$ cat config.mk
export PLATFORM = ihp-sg13g2
export DESIGN_NAME = alu_seq
export DESIGN_NICKNAME = d
export VERILOG_FILES = /design/src/rtl/alu_seq_pkg.sv /design/src/rtl/alu_seq_flags.sv /design/src/rtl/alu_seq.sv
export SDC_FILE = /design/constraint.sdc
export NUM_CORES = 1
export LEC_CHECK = 0
export ABC_CLOCK_PERIOD_IN_PS = 2100
export BUFFER_PORTS_ARGS = -buffer_cell sg13g2_buf_4
export CAP_MARGIN = 0
export CORE_ASPECT_RATIO = 0.75
export CORE_UTILIZATION = 57
export CTS_BUF_LIST = sg13g2_buf_4
export DETAILED_ROUTE_END_ITERATION = 8
export PLACE_DENSITY = 0.88
export SETUP_SLACK_MARGIN = 0.2
export SLEW_MARGIN = 20
export SYNTH_ARGS = -nofsm -noshare
export SYNTH_HDL_FRONTEND = slang
export SYNTH_SLANG_ARGS = --single-unit
$ cat constraint.sdc
create_clock -name wclk -period 2.1 [get_ports wclk]
set_input_delay 0.21 -clock wclk [delete_from_list [all_inputs] [get_ports wclk]]
set_output_delay 0.21 -clock wclk [all_outputs]
set_load 0.01 [all_outputs]
$ cat src/rtl/alu_seq_pkg.sv
// Shared constants for the sequenced ALU wrapper: op codes, flag indices, FSM states.
package alu_seq_pkg;

    localparam int unsigned DATA_W = 8;
    localparam int unsigned OP_W   = 3;
    localparam int unsigned CNT_W  = 4;
    localparam int unsigned FLAG_N = 4;

    localparam int unsigned FLAG_C = 0;
    localparam int unsigned FLAG_A = 1;
    localparam int unsigned FLAG_E = 2;
    localparam int unsigned FLAG_Z = 3;

    typedef enum logic [OP_W-1:0] {
        OP_ADD = 3'd0,
        OP_SHR = 3'd1,
        OP_SHL = 3'd2,
        OP_NOT = 3'd3,
        OP_AND = 3'd4,
        OP_OR  = 3'd5,
        OP_XOR = 3'd6,
        OP_NOP = 3'd7
    } alu_op_e;

    typedef enum logic [1:0] {
        ST_IDLE   = 2'd0,
        ST_SETTLE = 2'd1,
        ST_HOLD   = 2'd2
    } state_e;

    // Only the arithmetic/shift ops produce a meaningful carry-out.
    function automatic logic op_keeps_carry(input logic [OP_W-1:0] op);
        return (op <= OP_W'(OP_SHL));
    endfunction

endpackage

$ cat src/rtl/alu_seq_flags.sv
// Four-bit status flag register (C, A, E, Z) with capture enable and carry clear.
module alu_seq_flags
    import alu_seq_pkg::*;
(
    input  logic              clk,
    input  logic              rst,
    input  logic              cap_en,
    input  logic              c_clr,
    input  logic [FLAG_N-1:0] flag_in,
    output logic [FLAG_N-1:0] flags
);

    logic [FLAG_N-1:0] flags_q;
    logic [FLAG_N-1:0] flags_d;

    // Next flag value: load all four on capture, optionally forcing carry low.
    always_comb begin
        flags_d = flags_q;
        if (cap_en) begin
            flags_d = flag_in;
            if (c_clr) begin
                flags_d[FLAG_C] = 1'b0;
            end
        end
    end

    // Flag storage, cleared asynchronously.
    always_ff @(posedge clk or posedge rst) begin
        if (rst) begin
            flags_q <= '0;
        end else begin
            flags_q <= flags_d;
        end
    end

    assign flags = flags_q;

endmodule

$ cat src/rtl/alu_seq.sv
// Sequencer that presents latched operands to an external ALU for SETTLE cycles,
// captures its result and flags, and holds them until the consumer is ready.
// Optional feature macro: ALU_SEQ_CARRY_CHAIN_EN (carry-in = wuse_c & stored C).
module alu_seq
    import alu_seq_pkg::*;
#(
    parameter int unsigned SETTLE = 1
) (
    input  logic              wclk,
    input  logic              wrst,
    input  logic              wreq,
    output logic              wack,
    input  logic [OP_W-1:0]   bop,
    input  logic [DATA_W-1:0] ba,
    input  logic [DATA_W-1:0] bb,
    input  logic              wuse_c,
    output logic [DATA_W-1:0] bas,
    output logic [DATA_W-1:0] bbs,
    output logic              wci,
    output logic [OP_W-1:0]   bops,
    input  logic [DATA_W-1:0] bcs,
    input  logic              wco,
    input  logic              weqo,
    input  logic              walo,
    input  logic              wz,
    output logic [DATA_W-1:0] bres,
    output logic              wflag_c,
    output logic              wflag_a,
    output logic              wflag_e,
    output logic              wflag_z,
    output logic              wvalid,
    input  logic              wrdy
);

    state_e              state_q, state_d;
    logic [CNT_W-1:0]    cnt_q, cnt_d;
    logic [DATA_W-1:0]   a_q, a_d, b_q, b_d;
    logic [OP_W-1:0]     op_q, op_d;
    logic                cin_q, cin_d;
    logic [DATA_W-1:0]   bres_q, bres_d;
    logic                wack_q, wack_d;
    logic                wvalid_q, wvalid_d;
    logic [DATA_W-1:0]   bas_q, bas_d, bbs_q, bbs_d;
    logic [OP_W-1:0]     bops_q, bops_d;
    logic                wci_q, wci_d;

    logic                cin_next;
    logic                cap_en;
    logic [FLAG_N-1:0]   flag_in;
    logic [FLAG_N-1:0]   flags;

`ifdef ALU_SEQ_CARRY_CHAIN_EN
    assign cin_next = wuse_c & flags[FLAG_C];
`else
    logic unused_wuse_c;
    assign unused_wuse_c = wuse_c;
    assign cin_next      = 1'b0;
`endif

    // Capture happens on the last settle edge; NOP leaves result and flags alone.
    assign cap_en = (state_q == ST_SETTLE) && (cnt_q == '0) && (op_q != OP_NOP);

    always_comb begin
        flag_in         = '0;
        flag_in[FLAG_C] = wco;
        flag_in[FLAG_A] = walo;
        flag_in[FLAG_E] = weqo;
        flag_in[FLAG_Z] = wz;
    end

    // Next-state, operand latch, settle counter and registered output values.
    always_comb begin
        state_d  = state_q;
        cnt_d    = cnt_q;
        a_d      = a_q;
        b_d      = b_q;
        op_d     = op_q;
        cin_d    = cin_q;
        bres_d   = bres_q;
        case (state_q)
            ST_IDLE: begin
                if (wreq) begin
                    a_d     = ba;
                    b_d     = bb;
                    op_d    = bop;
                    cin_d   = cin_next;
                    cnt_d   = CNT_W'(SETTLE - 1);
                    state_d = ST_SETTLE;
                end
            end
            ST_SETTLE: begin
                if (cnt_q == '0) begin
                    state_d = ST_HOLD;
                    if (op_q != OP_NOP) begin
                        bres_d = bcs;
                    end
                end else begin
                    cnt_d = cnt_q - CNT_W'(1);
                end
            end
            ST_HOLD: begin
                if (wrdy) begin
                    state_d = ST_IDLE;
                end
            end
            default: state_d = ST_IDLE;
        endcase

        wack_d   = (state_d == ST_IDLE);
        wvalid_d = (state_d == ST_HOLD);
        if (state_d == ST_SETTLE) begin
            bas_d  = a_d;
            bbs_d  = b_d;
            bops_d = op_d;
            wci_d  = cin_d;
        end else begin
            bas_d  = '0;
            bbs_d  = '0;
            bops_d = OP_NOP;
            wci_d  = 1'b0;
        end
    end

    // State and output registers; reset aborts any op in flight.
    always_ff @(posedge wclk or posedge wrst) begin
        if (wrst) begin
            state_q  <= ST_IDLE;
            cnt_q    <= '0;
            a_q      <= '0;
            b_q      <= '0;
            op_q     <= '0;
            cin_q    <= 1'b0;
            bres_q   <= '0;
            wack_q   <= 1'b1;
            wvalid_q <= 1'b0;
            bas_q    <= '0;
            bbs_q    <= '0;
            bops_q   <= OP_NOP;
            wci_q    <= 1'b0;
        end else begin
            state_q  <= state_d;
            cnt_q    <= cnt_d;
            a_q      <= a_d;
            b_q      <= b_d;
            op_q     <= op_d;
            cin_q    <= cin_d;
            bres_q   <= bres_d;
            wack_q   <= wack_d;
            wvalid_q <= wvalid_d;
            bas_q    <= bas_d;
            bbs_q    <= bbs_d;
            bops_q   <= bops_d;
            wci_q    <= wci_d;
        end
    end

    alu_seq_flags u_flags (
        .clk     (wclk),
        .rst     (wrst),
        .cap_en  (cap_en),
        .c_clr   (!op_keeps_carry(op_q)),
        .flag_in (flag_in),
        .flags   (flags)
    );

    assign wack    = wack_q;
    assign wvalid  = wvalid_q;
    assign bres    = bres_q;
    assign bas     = bas_q;
    assign bbs     = bbs_q;
    assign bops    = bops_q;
    assign wci     = wci_q;
    assign wflag_c = flags[FLAG_C];
    assign wflag_a = flags[FLAG_A];
    assign wflag_e = flags[FLAG_E];
    assign wflag_z = flags[FLAG_Z];

endmodule

; After elaboration in Yosys (flattened, before gate mapping)
; Cells that the tools add are included.
[word_totals]
ff_bits = 60
latch_bits = 0
mem_bits_rw = 0
rom_bits = 0
output_inout_bits = 34
memories = 0
[classes]
add_sub_neg = 1
n_mul = 0
div = 0
order_cmp = 1
n_eq_ne = 7
shift = 0
mux = 20
bitwise = 0
reduce_logical = 8
[op_table]
columns = cell, count
row1 = 8-bit two-way mux, 6
row2 = 3-bit two-way mux, 3
row3 = 4-bit two-way mux, 2
row4 = 4-bit one-hot mux with 2 select lines, 1
row5 = 2-bit two-way mux, 3
row6 = 2-bit one-hot mux with 3 select lines, 1
row7 = 3-bit AND reduction, 2
row8 = "2-bit by 1-bit equality test with 1-bit output, second input constant", 2
row9 = "2-bit equality test, second input constant", 2
row10 = 2-bit zero test, 2
row11 = 4-bit zero test, 1
row12 = 1-bit two-way mux, 4
row13 = "2-bit inequality test, second input constant", 2
row14 = "4-bit by 1-bit subtractor with 4-bit output, second input constant", 1
row15 = "3-bit by 2-bit <= comparator with 1-bit output, second input constant", 1
row16 = "3-bit inequality test, second input constant", 1
row17 = 1-bit logical AND, 2
row18 = 2-bit nonzero test, 1

; Longest topological paths before layout
[logic_depth]
ltp_word = 5
depth_mapped = 6
mapped_depth_nobuf = 4

; Modules after synthesis
; A second synthesis with hierarchy kept.
[unflattened]
cells_unflattened = 199
area_unflattened_um2 = 4419.8
[modules_own_cells]
columns = module, instances, cells_per_inst, area_per_inst_um2, seq_area_each_um2
row1 = alu_seq, 1, 188, 4138.6, 2694.4
row2 = alu_seq_flags, 1, 11, 281.2, 196.0

; Worst setup path before layout
; No wires, ideal clock.
[synth_path]
path_type = register -> register
startpoint = reg cnt_q[0]
endpoint = reg bres_q[0] (netlist: bres[0])
setup_time_ns = 0.122
arrival_ns = 0.863
slack_ns = 1.115
stages_incl_launch_ff = 5
path_buffers = 1
synth_period_minus_slack_ns = 0.985
cell_sequence = dfrbpq_1 or3_1 nor4_2 buf_8 mux2_1
[synth_via]
elab_chain_cells = 2
[synth_lines]
columns = item, line_no
row1 = "start, declared", alu_seq.sv:36  ; logic [CNT_W-1:0] cnt_q, cnt_d;
row2 = "start signal, assigned", alu_seq.sv:142  ; cnt_q <= cnt_d;
row3 = 4-bit zero test, alu_seq.sv:92  ; if (cnt_q == '0) begin
row4 = 3-bit AND reduction (no source line), -
row5 = "end signal, assigned", alu_seq.sv:147  ; bres_q <= bres_d;
row6 = "end, declared", alu_seq.sv:40  ; logic [DATA_W-1:0] bres_q, bres_d;
; No other way between the ends.
; A chain may end at the register's enable or synchronous reset.

; Final worst setup path
[layout_path]
startpoint = reg cnt_q[0]
endpoint = reg bres_q[1] (netlist: bres[1])
; Same word-level chain as after synthesis.

==> impl_metrics.yaml <==
flow_run:
  maxCapViolations: 0
worst_setup_path:
  crit_required_ns: 2.25
  timing.rr.end: "bres[1]"
  endpoint: "bres[1]"
  worstPathArrival_ns: 1.45
  crit_type: "flop to flop"
  cp-start-kind: "flop"
  path_cells: "or3_1 > nor4_2 > buf_1 > mux2_1"
  slowest_delay_ns: 0.28
  path_max_fanout: 8
  r2r_setup_slack_ns: 0.80
  crit_path_end_kind: "flop"
  crit_family: "simple AND/OR/NAND/NOR gates"
  crit_cells: 4
  crit_path_start: "cnt_q[0]"
  rr_startpoint: "cnt_q[0]"
  reg2regPathDepth: 4
  cpMaxStageDelayCell: "nor4_2"
  crit_buf_inv: 1
synth:
  synth-compound-area-share: 0.07120
  synth_comb_area_leader: "multiplexers"
  synth_simple_gate_area_frac: 0.07135
  ys_ff_latch: 59
  seq_area_frac_synth: 0.6806
  synth_xor_area_frac: 0
  yosys.area.top_type_share: 0.6806
  syn_avg_cell_area_sq_um: 24.00
  synth_area_sq_um: 4248
  synthFlopType: "dfrbpq_1"
  synth-warning-count: 1
  syn_nets: 213
  synth_top_area_cell: "dfrbpq_1"
  ys_types: 25
  synth.area.mux_share: 0.1286
  synth_area_leaders: "dfrbpq_1 (68%), mux2_1 (12%), a22oi_1 (4.1%), inv_1 (2.9%), o21ai_1 (1.9%)"
  synth_cells: 177
cells_and_area:
  mostFrequentLayoutCell: "buf_4"
  final_layout_size_suffix_gt1_frac: 0.3190
  fillCellCount: 271
  layout_common_cells: "buf_4 (85), dfrbpq_1 (59), mux2_1 (29)"
  n_antenna_cell: 0
  syn_to_final_growth_pct: 30.88
  final_cells: 279
  nNetsFinal: 312
  utilization: 0.7790
global_routing:
  grt_max_degree: 17
  grt-ovfl-total: 0
  grt.total_usage: 0.07260
  antenna_found_initial: 0
  grt_pass1_vias: 1685
  grt_pass1_wl_um: 11500
sta:
  clock.fmax_ghz: 0.7684
  worst_pin_slew_ns: 0.2812
  clock_skew_ns: 0.003445
  timing.final.crit_share: 0.6197
  rsz0062_at_grt: "false"
  drv_fanout: 1
  slew_violations: 0
  fin_crit_ns: 1.301
  setup_slack_ns: 0.7985
  setup_viol: 0
  finalSetupTns_ns: 0
  finalHoldViolations: 0
  maxSlewHeadroom: 0.8879
route:
  drt_iter0_drc: 105
  drt-metal2-wl_um: 3842
  drtAntennaViolNets: 0
  num_vias: 1513
  drc: 0
  vias_per_cell: 5.423
  drt-total-wl_um: 7241
  wire_per_inst_um: 25.95
  drtPass1Iterations: 4
  wl_metal4_um: 72
  wl_metal3_um: 3326
power_and_ir_drop:
  pwr-share-seq: 0.610
  vdd_drop_max_v: 0.006266
  power.switching_w: 0.0007425
  internal_power_w: 0.002947
  switching_share: 0.2013
  finalPower_w: 0.003690
  p_per_area_nw_per_um2: 663.7
  combinationalPowerShare: 0.240
  power.leakage_nw: 145.3
  power_frac_clock: 0.149
die:
  fp.dieH_um: 109.8
  start_util: 0.5952
  tapCellCount: 0
  core_sq_um: 7136
  rows: 19
  dieArea_sq_um: 14780
  die_w_um: 134.7
  ios: 70
worst_hold_path:
  hp-class: "primary input to flop"
  hold_path_depth: 3
clocking:
  hold_buffers: 0
  path_clk_slew_ns: 0.04
  cts_tree: "built"
  root_buffer: "buf_4"
  worstSkewPairLatency_ns: 0.27
  cts_sinks: 59
  cts_buffer_depth: 2
  ctsResizeCount: 0
  htree_levels: 4
  cts_buffers: 17
  cts_setup_buffers: 0
placed_design:
  dp_hpwl_um: 5746
  portBuffers: 68
  pre_cts_ws_ns: 0.7899
  dp_cells: 257
  globalplace.congestion: 0.5066
outcome:
  status: "finished with violations"
  violations: "fanout limit"
[power groups by stage]
stage                     Combinational, W  Sequential (W)  Clock [W]
after floorplan                   0.000485         0.00227          0
after global placement            0.000868         0.00225          0
after detailed placement          0.000899         0.00226          0
after CTS                         0.000899         0.00225   0.000566
after global routing              0.000960         0.00229   0.000621
final                             0.000887         0.00225   0.000552
[worst min path at each step]
stage | from | endpoint | slack, ns
3_5_place_dp | cin_q | cin_q | 0.29
3_3_place_gp | cin_q | cin_q | 0.27
4_1_cts | bb[5] | bbs[5] | 0.11
2_1_floorplan | cin_q | cin_q | 0.25
5_1_grt | ba[5] | bas[5] | 0.08
6_report | ba[5] | bas[5] | 0.12
[final cells by class]
cell class | count | area (sq um) | area share
Sequential cell | 59 | 2890 | 0.5199
Multi-Input combinational cell | 89 | 1152 | 0.2072
Timing Repair Buffer | 86 | 1118 | 0.2010
Clock buffer | 17 | 246.8 | 0.04439
Inverter | 23 | 125.2 | 0.02252
Clock inverter | 5 | 27.22 | 0.004896
[kinds of logic after synthesis]
family,Yosys count
AOI/OAI and AO/OA,29
buffers and inverters,29
DFF,59
muxes,30
and+or+nand+nor,30
[Yosys cell counts, types with 2 or more instances]
| cell type | n |
|---|---|
| a21o_1 | 3 |
| nor2b_1 | 2 |
| nor4_1 | 2 |
| nand2_1 | 5 |
| or3_1 | 2 |
| buf_2 | 3 |
| buf_4 | 2 |
| nand3b_1 | 2 |
| dfrbpq_1 | 59 |
| o21ai_1 | 9 |
| nand2b_1 | 6 |
| mux2_1 | 29 |
| inv_1 | 23 |
| and2_1 | 4 |
| a22oi_1 | 16 |
[state kept, by name (all words and copies together) (netlist names)]
| signal | count |
|---|---|
| cin_q | 1 |
| u_flags.flags | 4 |
| op_q | 3 |
| wack | 1 |
| bops | 3 |
| bres | 8 |
| a_q | 8 |
| cnt_q | 4 |
| b_q | 8 |
| wci | 1 |
| bas | 8 |
| bbs | 8 |
| state_q | 2 |
[layer usage]
metal / GRT usage / vias to the layer above / share of wire
Metal5: 0 / - / 0
Metal4: 0 / 0 / 0.0099
Metal3: 0.1194 / 19 / 0.46
Metal2: 0.1767 / 642 / 0.53
Metal1: - / 852 / -
[worst min-delay path, cell delays in order]
cell and delay [ns]:
buf_4 0.06, a22oi_1 0.06, inv_1 0.03
[through the flow]
| step | hold WS (ns) | cell area [sq um] |
|---|---|---|
| after floorplan | 0.2524 | 4248 |
| after global placement | 0.2708 | 5285 |
| after detailed placement | 0.2869 | 5285 |
| after CTS | 0.1067 | 5559 |
| after global routing | 0.08319 | 5559 |
| final | 0.1188 | 5559 |
Note: power is estimated with default switching activity, not from simulation.
